## src/rtl/range_sweep_gen.sv

```systemverilog
// Range sweep generator: emits a FULL/RANGE/WRAP/PINGPONG value sequence over valid/ready.
// Optional beat counter output enabled by RANGE_SWEEP_GEN_BEAT_CNT_EN.
module range_sweep_gen #(
  parameter int WIDTH  = 8,
  parameter int HOLD_W = 16
) (
  input  logic              clk,
  input  logic              rst_n,
  input  logic [WIDTH-1:0]  cfg_start,
  input  logic [WIDTH-1:0]  cfg_stop,
  input  logic [WIDTH-1:0]  cfg_step,
  input  logic [HOLD_W-1:0] cfg_hold,
  input  logic [1:0]        cfg_mode,
  input  logic              go,
  input  logic              abort,
  output logic              out_valid,
  input  logic              out_ready,
  output logic [WIDTH-1:0]  out_data,
  output logic              out_last,
  output logic              busy,
  output logic              done,
  output logic              err
`ifdef RANGE_SWEEP_GEN_BEAT_CNT_EN
  ,
  output logic [31:0]       beat_cnt
`endif
);

  typedef enum logic [1:0] {
    S_IDLE,
    S_EMIT,
    S_HOLD
  } state_e;

  localparam logic [1:0] M_FULL  = 2'd0;
  localparam logic [1:0] M_RANGE = 2'd1;
  localparam logic [1:0] M_WRAP  = 2'd2;
  localparam logic [1:0] M_PP    = 2'd3;
  localparam int         W1      = WIDTH + 1;

  state_e              state_q, state_d;
  logic [WIDTH-1:0]    cur_q, cur_d;
  logic [WIDTH-1:0]    start_q, start_d;
  logic [WIDTH-1:0]    stop_q, stop_d;
  logic [WIDTH-1:0]    step_q, step_d;
  logic [HOLD_W-1:0]   hold_q, hold_d;
  logic [HOLD_W-1:0]   hcnt_q, hcnt_d;
  logic [1:0]          mode_q, mode_d;
  logic                dir_q, dir_d;
  logic                done_q, done_d;
  logic                err_q, err_d;

  logic [WIDTH-1:0]    eff_start, eff_stop, eff_step;
  logic                bad_cfg, go_ok, fire;
  logic [W1-1:0]       cur_x, stop_x, up_sum, lo_sum;
  logic                is_last;
  logic [WIDTH-1:0]    cur_nx;
  logic                dir_nx;

  assign out_valid = (state_q == S_EMIT);
  assign out_data  = cur_q;
  assign busy      = (state_q != S_IDLE);
  assign done      = done_q;
  assign err       = err_q;
  assign fire      = out_valid && out_ready;

  always_comb begin
    eff_start = cfg_start;
    eff_stop  = cfg_stop;
    eff_step  = cfg_step;
    if (cfg_mode == M_FULL) begin
      eff_start = '0;
      eff_stop  = '1;
      eff_step  = WIDTH'(1);
    end
  end

  assign bad_cfg = (cfg_mode != M_FULL) &&
                   ((cfg_step == '0) || (cfg_start > cfg_stop));
  assign go_ok   = (state_q == S_IDLE) && go && !abort && !bad_cfg;

  // Bounds are compared one bit wider so cur+step can never wrap.
  assign cur_x   = {1'b0, cur_q};
  assign stop_x  = {1'b0, stop_q};
  assign up_sum  = cur_x + {1'b0, step_q};
  assign lo_sum  = {1'b0, start_q} + {1'b0, step_q};
  assign is_last = dir_q ? (cur_x < lo_sum) : (up_sum > stop_x);
  assign out_last = out_valid && is_last;

  always_comb begin
    cur_nx = dir_q ? (cur_q - step_q) : (cur_q + step_q);
    dir_nx = dir_q;
    if (is_last) begin
      unique case (mode_q)
        M_WRAP: cur_nx = start_q;
        M_PP: begin
          dir_nx = !dir_q;
          // Turn around, but stay put if the reflected step leaves the range.
          if (!dir_q) begin
            cur_nx = (cur_x >= lo_sum) ? (cur_q - step_q) : cur_q;
          end else begin
            cur_nx = (up_sum <= stop_x) ? (cur_q + step_q) : cur_q;
          end
        end
        default: cur_nx = cur_q;
      endcase
    end
  end

  always_comb begin
    state_d = state_q;
    cur_d   = cur_q;
    start_d = start_q;
    stop_d  = stop_q;
    step_d  = step_q;
    hold_d  = hold_q;
    hcnt_d  = hcnt_q;
    mode_d  = mode_q;
    dir_d   = dir_q;
    done_d  = 1'b0;
    err_d   = 1'b0;
    unique case (state_q)
      S_IDLE: begin
        if (go && !abort) begin
          if (bad_cfg) begin
            err_d = 1'b1;
          end else begin
            start_d = eff_start;
            stop_d  = eff_stop;
            step_d  = eff_step;
            hold_d  = cfg_hold;
            mode_d  = cfg_mode;
            cur_d   = eff_start;
            dir_d   = 1'b0;
            state_d = S_EMIT;
          end
        end
      end
      S_EMIT: begin
        if (abort) begin
          state_d = S_IDLE;
        end else if (fire) begin
          cur_d = cur_nx;
          dir_d = dir_nx;
          if (is_last && (mode_q == M_FULL || mode_q == M_RANGE)) begin
            done_d  = 1'b1;
            state_d = S_IDLE;
          end else if (hold_q != '0) begin
            hcnt_d  = hold_q;
            state_d = S_HOLD;
          end
        end
      end
      S_HOLD: begin
        if (abort) begin
          state_d = S_IDLE;
        end else if (hcnt_q == HOLD_W'(1)) begin
          hcnt_d  = '0;
          state_d = S_EMIT;
        end else begin
          hcnt_d = hcnt_q - HOLD_W'(1);
        end
      end
      default: state_d = S_IDLE;
    endcase
  end

  always_ff @(posedge clk or negedge rst_n) begin
    if (!rst_n) begin
      state_q <= S_IDLE;
      cur_q   <= '0;
      start_q <= '0;
      stop_q  <= '0;
      step_q  <= '0;
      hold_q  <= '0;
      hcnt_q  <= '0;
      mode_q  <= '0;
      dir_q   <= 1'b0;
      done_q  <= 1'b0;
      err_q   <= 1'b0;
    end else begin
      state_q <= state_d;
      cur_q   <= cur_d;
      start_q <= start_d;
      stop_q  <= stop_d;
      step_q  <= step_d;
      hold_q  <= hold_d;
      hcnt_q  <= hcnt_d;
      mode_q  <= mode_d;
      dir_q   <= dir_d;
      done_q  <= done_d;
      err_q   <= err_d;
    end
  end

`ifdef RANGE_SWEEP_GEN_BEAT_CNT_EN
  logic [31:0] bcnt_q, bcnt_d;

  always_comb begin
    bcnt_d = bcnt_q;
    if (go_ok) begin
      bcnt_d = '0;
    end else if (fire && bcnt_q != '1) begin
      bcnt_d = bcnt_q + 32'd1;
    end
  end

  always_ff @(posedge clk or negedge rst_n) begin
    if (!rst_n) begin
      bcnt_q <= '0;
    end else begin
      bcnt_q <= bcnt_d;
    end
  end

  assign beat_cnt = bcnt_q;
`else
  logic unused_go_ok;
  assign unused_go_ok = go_ok;
`endif

endmodule

```

## config.mk

```make
export PLATFORM = asap7
export DESIGN_NAME = range_sweep_gen
export DESIGN_NICKNAME = d
export VERILOG_FILES = /design/src/rtl/range_sweep_gen.sv
export SDC_FILE = /design/constraint.sdc
export NUM_CORES = 1
export LEC_CHECK = 0
export BUFFER_PORTS_ARGS = -buffer_cell BUFx2_ASAP7_75t_R
export CAP_MARGIN = 20
export CORE_MARGIN = 1
export CORE_UTILIZATION = 60
export CORNER = TC
export DETAILED_ROUTE_END_ITERATION = 7
export PLACE_DENSITY = 0.85
export SYNTH_ARGS = -nofsm -noshare
export SYNTH_HDL_FRONTEND = slang
export SYNTH_SLANG_ARGS = --single-unit
export TNS_END_PERCENT = 5
```

## constraint.sdc

```tcl
# times in ps, capacitances in fF
create_clock -name clk -period 1350 [get_ports clk]
set_input_delay 337.5 -clock clk [delete_from_list [all_inputs] [get_ports clk]]
set_output_delay 337.5 -clock clk [all_outputs]
set_load 5 [all_outputs]
```

Word level (Yosys, flattened, before mapping)

Index checks and enable logic that the tools add are counted.

Equality and inequality tests: 21
$add $sub $neg: 5
Order comparisons: 5
Reductions and logical operators: 23
Muxes and demuxes: 45
Bitwise logic cells: 1

Operators with widths:

| cell                    | number |
|---|---|
| $mux W16                | 6 |
| $mux W8                 | 12 |
| $pmux W16 S2            | 1 |
| $pmux W8 S2             | 2 |
| $add A8 B8 Y9           | 2 |
| $eq A16 B1 Y1 const B   | 1 |
| $mux W2                 | 8 |
| $reduce_bool A16 Y1     | 1 |
| $sub A16 B1 Y16 const B | 1 |
| $mux W1                 | 14 |
| $ne A2 B1 Y1 const B    | 5 |
| $ne A5 B5 Y1 const B    | 2 |
| $ge A8 B9 Y1            | 1 |
| $gt A9 B8 Y1            | 1 |
| $le A9 B8 Y1            | 1 |
| $lt A8 B9 Y1            | 1 |
| $add A8 B8 Y8           | 1 |
| $gt A8 B8 Y1            | 1 |
| $logic_not A8 Y1        | 1 |
| $ne A2 B2 Y1 const B    | 4 |
| $ne A4 B2 Y1 const B    | 2 |
| $reduce_and A8 Y1       | 1 |
| $reduce_bool A2 Y1      | 4 |
| $sub A8 B8 Y8           | 1 |
| other kinds (15)        | 26 |

Register bits: 71
Output and inout port bits: 13
Word-level logic and storage cells: 111
Input port bits: 47

Logic depth before layout (Yosys ltp)

Gate-level depths: netlist of the first run.

Word-level depth: 9
Gate-level depth with buffers: 16

Worst setup path before layout of the first run

OpenSTA, ideal clock, no wires.

Path type: register to output
From: register cur_q[1], in the netlist out_data[1]
To: output out_last
Path buffers: 1
Cell stages (with the launch flop): 12
Data arrival time: 463.4 ps
Data required time: 1012.5 ps
Setup slack: 549.1 ps
Cells stage by stage: DFFASRHQNx1 > INVx1 > FAx1 > MAJx2 > OA21x2 > OR2x2 > XOR2x2 > XNOR2x2 > OR4x2 > NAND2x1 > BUFx3 > AND3x1

Longest elaborated chain between the ends: 4

Ends and longest elaborated chain:

| element                  | line | RTL |
|---|---|---|
| start: declaration       | 42   | `logic [WIDTH-1:0] cur_q, cur_d;` |
| start signal: assignment | 183  | `cur_q <= cur_d;` |
| $add A8 B8 Y9            | 85   | `assign up_sum = cur_x + {1'b0, step_q};` |
| $gt A9 B8 Y1             | 87   | `assign is_last = dir_q ? (cur_x < lo_sum) : (up_sum > stop_x);` |
| $mux W1 (*)              | 87   |  |
| $logic_and A1 B1 Y1 (*)  | 88   | `assign out_last = out_valid && is_last;` |
| end: declaration         | 19   | `output logic out_last,` |

Mark *: on every way between the ends. The rest lies on a longest branch, timed or not.

Worst setup path in the final report of the first run

From: register step_q[1]
To: output out_last

Longest elaborated chain between the ends: 4

Ends and longest elaborated chain:

| element                                             | line   | RTL |
|---|---|---|
| start: declaration                                  | 45     | `logic [WIDTH-1:0] step_q, step_d;` |
| start signal: assignment                            | 186    | `step_q <= step_d;` |
| $add A8 B8 Y9 (on tied branches)                    | 85, 86 |  |
| $gt A9 B8 Y1 / $lt A8 B9 Y1 (equally long branches) | 87     |  |
| $mux W1 (*)                                         | 87     |  |
| $logic_and A1 B1 Y1 (*)                             | 88     |  |

Marked as above.

==> results.md, run 1 <==
* Reg2Reg Setup Slack at around 740 ps
* Row count at 43
* Synthesized cell area at approximately 83 sq um
* Pleak at between 0.06 and 0.07 uW
* DIE HEIGHT at around 14 um
* #FFs+latches synth at 71
* Initial drt markers at approximately 270
* RSZ-0062 raised after global routing: false
* CP top delay family: simple AND/OR/NAND/NOR gates
* Setup Buffers After CTS at 0
* Root Buffer Master: BUFx4
* Max-slew violation count at 0
* Die Wd at 13.8 um
* Cells after Synth at 627
* CP Data Required Time at just over 1000 ps
* PwrDens at ~7100 nW/um^2
* Pre-antenna DRT Iters at 4
* Largest net degree at the start of global routing at roughly 70
* DR WL/cell at between 2 and 2.5 um
* Wire length of the first global-routing pass at roughly 2900 um
* Routability Congestion at just under 0.6
* CTS buffer count at 9
* Setup Skew at between 4 and 5 ps
* CTS sink cnt at 71
* Num ports at 60
* Vias in the first global route at 5860
* Slowest cell on crit path: DFFASRHQNx1
* Nets at between 700 and 800
* Die area at approximately 190 sq um
* Gr ovfl total at 0
* Post-route ant nets at 0
* Max Buffers Root-to-Sink at 2
* # hold bufs at CTS at 0
* Max Cap Viol at 0
* Worst path cell trace: INVx1 > FAx1 > MAJx2 > OA21x2 > OR2x2 > XOR2x2 > XNOR2x2 > OR4x2 > NAND2x1 > AND3x1 > BUFx2
* Period utilization at 0.680
* Crit Path Max Fanout at 11
* Core area at roughly 140 sq um
* CP startpoint kind: flop
* Initial Utilization at 0.613
* Synth unique cells at between 40 and 50
* M2 Wirelength at 630 um
* Synth async-reset ratio at 1.00
* Gr usage total at 0.119
* PortBufs at a little under 60
* Syn_area_per_cell at about 0.13 sq um
* Total negative slack at 0 ps
* Slowest stage delay, CP at ~94 ps
* Final WL at between 1500 and 2000 um
* DR DRC count at 0
* Dpl hpwl at ~1400 um
* FMAX at 1090 MHz
* Total Power at 650 uW
* Hold Fails Final Rpt at 0
* Main synth FF type: DFFASRHQNx1
* Via count at roughly 6600
* Slew headroom at 0.236
* Hold Path Class: reg2reg
* CP arrival at around 580 ps
* Sequential fraction of the synthesis area at 0.323
* Clock Latency Late Sink at approximately 66 ps
* VDD IR max at ~2.8 mV
* Share of layout cells above drive strength 1 at 0.321
* M4 WL at between 200 and 300 um
* DR WL M3 at approximately 900 um
* Worst-path clk slew at between 20 and 30 ps
* Ant diodes at 0
* Worst Path Buf+Inv at 2
* Setup Crit Path Kind: reg2out
* Outcome: finished, final reports clean
* Vias per std cell at roughly 8.0
* Ys Warns at 1
* CP Capture Type: output port
* Syn-to-layout area delta at 10.1%
* Final min period at slightly above 900 ps
* CTS H-tree lvls at 3
* CTS tree: built
* CTS resizes at 0
* Final setup fails at 0
* Slew @ Worst Pin at approximately 240 ps
* Fillers at between 700 and 800
-- cells in the final DEF (no fill, tap or decap), types with 9 or more instances in the layout --
master	Yosys	routed
DFFASRHQNx1	71	71
TIEHIx1	1	71
INVx1	63	63
BUFx2	31	60
AO21x1	58	58
OA21x2	42	42
AND3x1	40	40
NAND2x1	32	32
OR3x1	30	30
NOR2x1	25	25
AND2x2	25	25
OR2x2	17	17
XNOR2x2	17	17
AOI21x1	16	16
MAJx2	15	15
OAI21x1	12	12
OA211x2	10	10
OAI22x1	10	10
XOR2x2	9	9
AO221x1	9	9
AND4x1	9	9
BUFx4	0	9
-- kinds of logic after synthesis --
logic type / after synthesis / synth area share
XOR/XNOR: 28 / 0.0542
adder cells (fa/ha/maj): 22 / 0.0407
AND/OR/NAND/NOR: 198 / 0.219
buffers and inverters: 105 / 0.0748
flip-flops: 71 / 0.323
other: 1 / 0.000524
AO/OA/AOI/OAI: 202 / 0.289
-- cell type report --
type,count,area [sq um],share of cell area
clock inverters,5,0.685,0.00746
clock buffers,11,1.20,0.0130
inverters,63,2.76,0.0300
flip-flops and latches,71,26.9,0.293
repair buffers,61,4.48,0.0487
tie cells,71,3.11,0.0338
multi-input cells,450,50.2,0.547
well taps,86,2.51,0.0273
-- power breakdown --
group	switching (uW)	leakage (uW)	internal [uW]
combinational	228	0.0463	221
clock	25.3	0.00203	17.9
sequential	52.5	0.0123	105
total	306	0.0607	344
-- Yosys cell counts, types with 8 or more instances --
cell type | instances | area, sq um
AND4x1 | 9 | 0.919
AO221x1 | 9 | 1.31
AOI211x1 | 8 | 1.40
OAI21x1 | 12 | 1.40
NAND2x1 | 32 | 2.80
OR2x2 | 17 | 1.49
AND2x2 | 25 | 2.19
AO32x1 | 8 | 0.933
OR3x1 | 30 | 2.62
AND3x1 | 40 | 3.50
INVx1 | 63 | 2.76
AOI21x1 | 16 | 1.87
OA21x2 | 42 | 4.29
XOR2x2 | 9 | 1.44
DFFASRHQNx1 | 71 | 26.9
MAJx2 | 15 | 1.97
OAI22x1 | 10 | 1.46
BUFx2 | 31 | 2.26
NOR2x1 | 25 | 2.19
XNOR2x2 | 17 | 2.73
AO21x1 | 58 | 5.07
OA211x2 | 10 | 1.17
BUFx3 | 8 | 0.700
OA22x2 | 8 | 1.17
-- metrics by stage --
step / setup slack (ps) / hold WS (ps) / area, sq um / utilization / std cells
after floorplan: 549 / 57.3 / 86.5 / - / 697
after global placement: 524 / 60.0 / 90.0 / 0.661 / 802
after global routing: 417 / 61.9 / 91.9 / 0.675 / 818
final: 432 / 60.5 / 91.9 / 0.675 / 818
after detailed placement: 511 / 60.2 / 90.0 / 0.661 / 802
after CTS: 436 / 59.6 / 91.9 / 0.675 / 818
-- per-layer routing --
metal / part of all wire / track usage / up-vias
M1: - / - / 2345
M2: 0.34 / 0.291 / 3570
M3: 0.49 / 0.234 / 579
M4: 0.14 / 0.0298 / 59
M5: 0.023 / 0.0272 / 4
M6: 0.0016 / 0 / 0
M7: 0 / 0 / -
-- path summary, 6_finish.rpt --
path	start	endpoint	cells past startpoint
worst min register to register	hcnt_q[4]$_DFFE_PN0P_	hcnt_q[4]$_DFFE_PN0P_	1
worst max-delay path	step_q[1]$_DFFE_PN0P_	out_last	11
worst min-delay path	hcnt_q[4]$_DFFE_PN0P_	hcnt_q[4]$_DFFE_PN0P_	1
worst max register to register	step_q[1]$_DFFE_PN0P_	out_data[1]$_DFFE_PN0P_	12
max in group asynchronous	rst_n	start_q[5]$_DFFE_PN0P_	2
min in group asynchronous	rst_n	hold_q[14]$_DFFE_PN0P_	2
-- registers in the layout, summed over array words and instances (netlist names) --
name      count
hold_q       16
start_q       8
out_data      8
stop_q        8
hcnt_q       16
mode_q        2
err           1
done          1
state_q       2
dir_q         1
step_q        8
Power figures use the tool's default switching activity.
==> run 2: changes to the inputs <==
--- a/config.mk
+++ b/config.mk
@@ -8,10 +8,10 @@
 export BUFFER_PORTS_ARGS = -buffer_cell BUFx2_ASAP7_75t_R
 export CAP_MARGIN = 20
 export CORE_MARGIN = 1
-export CORE_UTILIZATION = 60
+export CORE_UTILIZATION = 55
 export CORNER = TC
 export DETAILED_ROUTE_END_ITERATION = 7
-export PLACE_DENSITY = 0.85
+export PLACE_DENSITY = 0.82
 export SYNTH_ARGS = -nofsm -noshare
 export SYNTH_HDL_FRONTEND = slang
 export SYNTH_SLANG_ARGS = --single-unit
==> constraint.sdc (replaced) <==
# times in ps, capacitances in fF
create_clock -name clk -period 745 [get_ports clk]
set_input_delay 186.25 -clock clk [delete_from_list [all_inputs] [get_ports clk]]
set_output_delay 186.25 -clock clk [all_outputs]
set_load 5 [all_outputs]
==> run 2 against run 1 <==
Compared with the run above:
- utilization is 5.7 points lower
- power grew 82%
- flip-flop and latch count is the same
- final cell count up 0.86%
- clock power is 80% higher
- non-clock buffer count grew 3
- clock skew grew 0.51 ps
- register-to-register slack worse by 580 ps
- sequential power increased by 81%
- first-iteration DRC count is 46% lower
- sequential share of layout area fell by 0.060 points
- critical endpoint unchanged
==> results.md, run 2 (synthesis gave the netlist of run 1 again) <==
* Initial Utilization at 0.560 (was 0.613)
* Setup crit end: out_last (unchanged)
* Share of layout cells above drive strength 1 at 0.324 (was 0.321)
* VDD IR max at 3.44 mV (was 2.76 mV)
* Clock Latency Late Sink at 67 ps (was 66 ps)
* Switch share at 0.468 (was 0.471)
* Outcome: finished, final reports clean (unchanged)
* PortBufs at 59 (unchanged)
* M2 Usage GRT at 0.255 (was 0.291)
* M2 Wirelength at 640 um (was 630 um)
* DR WL M3 at 934 um (was 900 um)
* CTS sink cnt at 71 (unchanged)
* Critical path origin: step_q[1]$_DFFE_PN0P_ (unchanged)
* Ant diodes at 0 (unchanged)
* Pre-antenna DRT Iters at 6 (was 4)
* Hold Fails Final Rpt at 0 (unchanged)
* Reg-to-reg critical path endpoint: out_data[5]$_DFFE_PN0P_ (was out_data[1]$_DFFE_PN0P_)
* R2R Path Start: step_q[1]$_DFFE_PN0P_ (unchanged)
* Via count at 6468 (was 6557)
* Nets at 784 (was 781)
* Worst Path Buf+Inv at 3 (was 2)
* CP startpoint kind: flop (unchanged)
* Die area at 205 sq um (was 190 sq um)
* Final min period at 718 ps
* Slowest stage delay, CP at 92 ps (was 94 ps)
* Vias in the first global route at 5860 (unchanged)
* Vias per std cell at 7.84 (was 8.02)
* CP Data Required Time at 559 ps (was 1013 ps)
* Hold_ws at 60.7 ps (was 60.5 ps)
* P_sw at 553 uW (was 306 uW)
* Most common cell on crit path: INVx1
* M4 WL at 214 um (was 264 um)
* Max Cap Viol at 0 (unchanged)
* Slew headroom at 0.415 (was 0.236)
* Syn-to-layout area delta at 10.3% (was 10.1%)
* CP arrival at 532 ps (was 580 ps)
* Hold Startpoint: hcnt_q[4]$_DFFE_PN0P_ (unchanged)
* Root Buffer Master: BUFx4 (unchanged)
* Worst r2r path cells at 13 (was 12)
* CTS H-tree lvls at 3 (unchanged)
* Global Route M3 Usage at 0.220 (was 0.234)
* CTS buffer count at 9 (unchanged)
* Wire length of the first global-routing pass at 2930 um (was 2950 um)
* Max Buffers Root-to-Sink at 2 (unchanged)
* Total negative slack at 0 ps (unchanged)
* Hold Path Class: reg2reg (unchanged)
* Routability Congestion at 0.611 (was 0.593)
* CTS resizes at 0 (unchanged)
* Gr busiest metal: M2 (unchanged)
* RSZ-0062 raised after global routing: false (unchanged)
* Comb power frac at 0.694 (was 0.692)
* Core area at 149 sq um (was 136 sq um)
* Final Util at 0.618 (was 0.675)
* Gr usage total at 0.110 (was 0.119)
* Setup Buffers After CTS at 0 (unchanged)
* Total Power at 1180 uW (was 650 uW)
* Setup Skew at 5.22 ps (was 4.70 ps)
* Worst path cell trace: INVx1 > FAx1 > INVx1 > OA211x2 > AO221x1 > AO32x1 > AOI211x1 > OR4x2 > NAND2x1 > AND3x1 > BUFx2 (was INVx1 > FAx1 > MAJx2 > OA21x2 > OR2x2 > XOR2x2 > XNOR2x2 > OR4x2 > NAND2x1 > AND3x1 > BUFx2)
* Largest regs: hcnt_q: 16 flops, hold_q: 16 flops (unchanged)
* Crit Path Max Fanout at 7 (was 11)
* Num ports at 60 (unchanged)
* Cell Area, Placed at 90.4 sq um (was 90.0 sq um)
* Worst-path clk slew at 25 ps (was 27 ps)
* FMAX at around 1400 MHz
* Period utilization at 0.964
* Largest net degree at the start of global routing at 45 (was 72)
* Max-slew violation count at 0 (unchanged)
* Sequential share of power at 0.240 (was 0.242)
* DR DRC count at 0 (unchanged)
* Final WL at 1860 um (was 1840 um)
* CP top delay family: simple AND/OR/NAND/NOR gates (unchanged)
* Die Wd at 14.3 um (was 13.8 um)
* Row count at 45 (was 43)
* Pleak at 0.0612 uW (was 0.0607 uW)
* Design area at 92.1 sq um (was 91.9 sq um)
* Levels on crit path at 11 (unchanged)
* Gr ovfl total at 0 (unchanged)
* Post-route ant nets at 0 (unchanged)
* Most frequent cells in the layout: DFFASRHQNx1 (71), TIEHIx1 (71), INVx1 (63) (unchanged)
* # hold bufs at CTS at 0 (unchanged)
* Dpl hpwl at 1420 um (was 1380 um)
* Internal at 628 uW (was 344 uW)
* Setup Crit Path Kind: reg2out (unchanged)
* Global Route M4 Usage at 0.0266 (was 0.0298)
* Final setup fails at 0 (unchanged)
* DIE HEIGHT at 14.3 um (was 13.8 um)
* CP Capture Type: output port (unchanged)
* Initial drt markers at 146 (was 271)
* Part of the power in the clock network at 0.066 (was 0.067)
* Slew @ Worst Pin at 187 ps (was 245 ps)
* Reg2Reg Setup Slack at 152 ps (was 737 ps)
* PwrDens at 12800 nW/um^2 (was 7070 nW/um^2)
* DR WL/cell at 2.25 um (about the same)
* CTS tree: built (unchanged)
* Slowest cell on crit path: DFFASRHQNx1 (unchanged)
==> run 2: cell types whose count changed in the layout (fill, tap and decap cells not counted) <==
| cell | delta |
|---|---|
| BUFx3 | +3 |
| CKINVDCx5p33 | -1 |
| INVx5 | -1 |
| INVx6 | +2 |
==> run 2: worst min path at each step <==
| stage | slack [ps] | cells past startpoint | endpoint |
|---|---|---|---|
| 2_1_floorplan | 57 | 1 | hcnt_q[15]$_DFFE_PN0P_ |
| 3_3_place_gp | 60 | 1 | hcnt_q[6]$_DFFE_PN0P_ |
| 3_5_place_dp | 61 | 1 | hcnt_q[4]$_DFFE_PN0P_ |
| 4_1_cts | 60 | 1 | hcnt_q[4]$_DFFE_PN0P_ |
| 5_1_grt | 63 | 1 | hcnt_q[6]$_DFFE_PN0P_ |
| 6_report | 61 | 1 | hcnt_q[4]$_DFFE_PN0P_ |
==> run 2: routing by layer <==
| layer | vias to the layer above | part of all wire |
|---|---|---|
| M7 | - | 0 |
| M6 | 0 | 0 |
| M5 | 0 | 0.037 |
| M4 | 60 | 0.12 |
| M3 | 489 | 0.50 |
| M2 | 3570 | 0.34 |
| M1 | 2349 | - |
==> run 2: layout make-up <==
cell class | instances | area (sq um)
fill | 735 | 56.9
multi-input combinational | 450 | 50.2
sequential | 71 | 26.9
timing repair buffer | 64 | 4.74
tie | 71 | 3.11
inverter | 63 | 2.76
tap | 90 | 2.62
clock buffer | 11 | 1.20
clock inverter | 5 | 0.496
==> run 2: stage by stage <==
stage,setup slack [ps],cells
floorplan,95.3,697
detailed placement,103,809
global placement,111,809
global route,11.3,825
finish,26.8,825
CTS,27.7,825
==> run 2: power groups by stage <==
stage / combinational [uW] / sequential [uW] / clock, uW
floorplan: 792 / 242 / 0
global placement: 795 / 284 / 0
detailed placement: 809 / 286 / 0
CTS: 811 / 282 / 78.6
global route: 848 / 289 / 81.8
finish: 819 / 284 / 78.1
==> run 2: worst register-to-register path, delay by kind of cell, from the launching register on <==
| kind | cells | stage delay (ps) |
|---|---|---|
| and+or+nand+nor | 4 | 191 |
| AOI/OAI and AO/OA | 5 | 135 |
| buffers and inverters | 3 | 94 |
| DFF | 1 | 92 |
| adders and majority gates | 1 | 76 |
==> run 3: changes to the inputs <==
--- a/config.mk
+++ b/config.mk
@@ -7,11 +7,11 @@
 export LEC_CHECK = 0
 export BUFFER_PORTS_ARGS = -buffer_cell BUFx2_ASAP7_75t_R
 export CAP_MARGIN = 20
-export CORE_MARGIN = 1
-export CORE_UTILIZATION = 55
+export CORE_MARGIN = 2
+export CORE_UTILIZATION = 60
 export CORNER = TC
 export DETAILED_ROUTE_END_ITERATION = 7
-export PLACE_DENSITY = 0.82
+export PLACE_DENSITY = 0.85
 export SYNTH_ARGS = -nofsm -noshare
 export SYNTH_HDL_FRONTEND = slang
 export SYNTH_SLANG_ARGS = --single-unit
==> constraint.sdc (replaced) <==
# times in ps, capacitances in fF
create_clock -name clk -period 930 [get_ports clk]
set_input_delay 232.5 -clock clk [delete_from_list [all_inputs] [get_ports clk]]
set_output_delay 232.5 -clock clk [all_outputs]
set_load 5 [all_outputs]
==> run 3 against run 2 <==
Compared with the run above:
- first-iteration DRC count increased by 10%
- count of clock-buffer cells in the layout increased by 2
- highest routed layer is now M7
- worst hold slack got worse by 0.30 ps
==> results.md, run 3 (synthesis gave the netlist of run 1 again) <==
* Outcome: finished, final reports clean (unchanged)
* Most frequent cells in the layout: DFFASRHQNx1 (71), TIEHIx1 (71), INVx1 (63) (unchanged)
* Final WL at 1960 um (was 1860 um)
* Ant diodes at 0 (unchanged)
* Die area at 249 sq um (was 205 sq um)
* FMAX at 1230 MHz
* Setup Buffers After CTS at 0 (unchanged)
* CP startpoint kind: flop (unchanged)
* Total negative slack at 0 ps (unchanged)
* Routability Congestion at 0.619 (was 0.611)
* Hold Startpoint: hcnt_q[13]$_DFFE_PN0P_ (was hcnt_q[4]$_DFFE_PN0P_)
* Max Buffers Root-to-Sink at 2 (unchanged)
* Clock Latency Late Sink at 65 ps (was 67 ps)
* Largest regs: hcnt_q: 16 flops, hold_q: 16 flops (unchanged)
* DR WL M3 at 934 um (unchanged)
* Post-route ant nets at 0 (unchanged)
* Area taken by flip-flops and latches at 26.9 sq um (unchanged)
* M4 WL at 318 um (was 214 um)
* Gr ovfl total at 0 (unchanged)
* Dpl hpwl at 1470 um (was 1420 um)
* DR DRC count at 0 (unchanged)
* Crit Path Max Fanout at 11 (was 7)
* CTS resizes at 0 (unchanged)
* Num ports at 60 (unchanged)
* Final setup fails at 0 (unchanged)
* Setup Crit Path Kind: reg2out (unchanged)
* Max Cap Viol at 0 (unchanged)
* DIE HEIGHT at 15.8 um (was 14.3 um)
* Wire length of the first global-routing pass at 3030 um (was 2930 um)
* Period utilization at 0.874
* Row count at 43 (was 45)
* Root Buffer Master: BUFx4 (unchanged)
* Syn-to-layout area delta at 9.87% (was 10.3%)
* CTS tree: built (unchanged)
* Final min period at 813 ps
* Top Layer Used: M7 (was M5)
* RSZ-0062 raised after global routing: false (unchanged)
* R2R Path Start: step_q[1]$_DFFE_PN0P_ (unchanged)
* Final Util at 0.674 (was 0.618)
* Largest net degree at the start of global routing at 72 (was 45)
* Vias per std cell at 8.12 (was 7.84)
* Core area at 136 sq um (was 149 sq um)
* Setup Skew at 4.49 ps (was 5.22 ps)
* Slew headroom at 0.169 (was 0.415)
* CTS sink cnt at 71 (unchanged)
* Die Wd at 15.8 um (was 14.3 um)
* Max-slew violation count at 0 (unchanged)
* Worst-path clk slew at 25 ps (about the same)
* Nets at 780 (was 784)
* Critical path origin: step_q[1]$_DFFE_PN0P_ (unchanged)
* Initial Utilization at 0.613 (was 0.560)
* PortBufs at 59 (unchanged)
* Gr usage total at 0.0943 (was 0.110)
* Vias in the first global route at 5780 (was 5860)
* Multi-input gate area at 50.2 sq um (unchanged)
* CTS H-tree lvls at 3 (unchanged)
* Cells after DPL at 801 (was 809)
* CTS buffer count at 9 (unchanged)
* CP Data Required Time at 698 ps (was 559 ps)
* # hold bufs at CTS at 0 (unchanged)
* CP Capture Type: output port (unchanged)
* DR WL/cell at 2.39 um (was 2.25 um)
* Initial drt markers at 161 (was 146)
* CP arrival at 580 ps (was 532 ps)
* Via count at 6634 (was 6468)
* Non-Filler Instances at 817 (was 825)
* Design area at 91.7 sq um (was 92.1 sq um)
* Hold Fails Final Rpt at 0 (unchanged)
* Hold Path Class: reg2reg (unchanged)
* M2 Wirelength at 647 um (was 640 um)
* Pre-antenna DRT Iters at 4 (was 6)
* Slew @ Worst Pin at 266 ps (was 187 ps)
* Share of layout cells above drive strength 1 at 0.320 (was 0.324)
* Fillers at 682 (was 735)
* Cell Area, Placed at 89.9 sq um (was 90.4 sq um)
run 3: worst max-delay path, cell delays in order, from the launching register on:
cell         delay [ps]
DFFASRHQNx1          93
INVx1                36
FAx1                 36
MAJx2                40
OA21x2               29
OR2x2                27
XOR2x2               37
XNOR2x2              35
OR4x2                53
NAND2x1              58
AND3x1               39
BUFx2                30
run 3: worst paths after layout:
check                                     endpoint  slack [ps]  cells after the start
min                         hcnt_q[13]$_DFFE_PN0P_          60                      1
min reg2reg                 hcnt_q[13]$_DFFE_PN0P_          60                      1
max                                       out_last         117                     11
max reg2reg                out_data[0]$_DFFE_PN0P_         332                     12
min in group asynchronous   start_q[6]$_DFFE_PN0P_         207                      2
max in group asynchronous    hold_q[0]$_DFFE_PN0P_         644                      2
run 3: layout make-up:
cell class,instances,area share
well taps,86,0.0274
inverters,63,0.0301
clock inverters,3,0.00318
multi-input cells,450,0.548
repair buffers,60,0.0479
clock buffers,13,0.0161
tie cells,71,0.0339
flip-flops and latches,71,0.294
run 3: metrics by stage:
step	hold WS [ps]	worst slack [ps]
floorplan	57.3	234
global placement	60.1	207
detailed placement	60.1	197
CTS	60.1	125
global route	62.3	107
finish	60.4	117
run 3: metal layers:
metal,vias up,track usage
M1,2339,-
M2,3560,0.220
M3,663,0.184
M4,68,0.0370
M5,2,0.0194
M6,2,0
M7,-,0.000921
Power of run 3 is left out: the tool's default activity adds up to more than one toggle a clock period on the data nets, which glitch-free logic cannot reach.
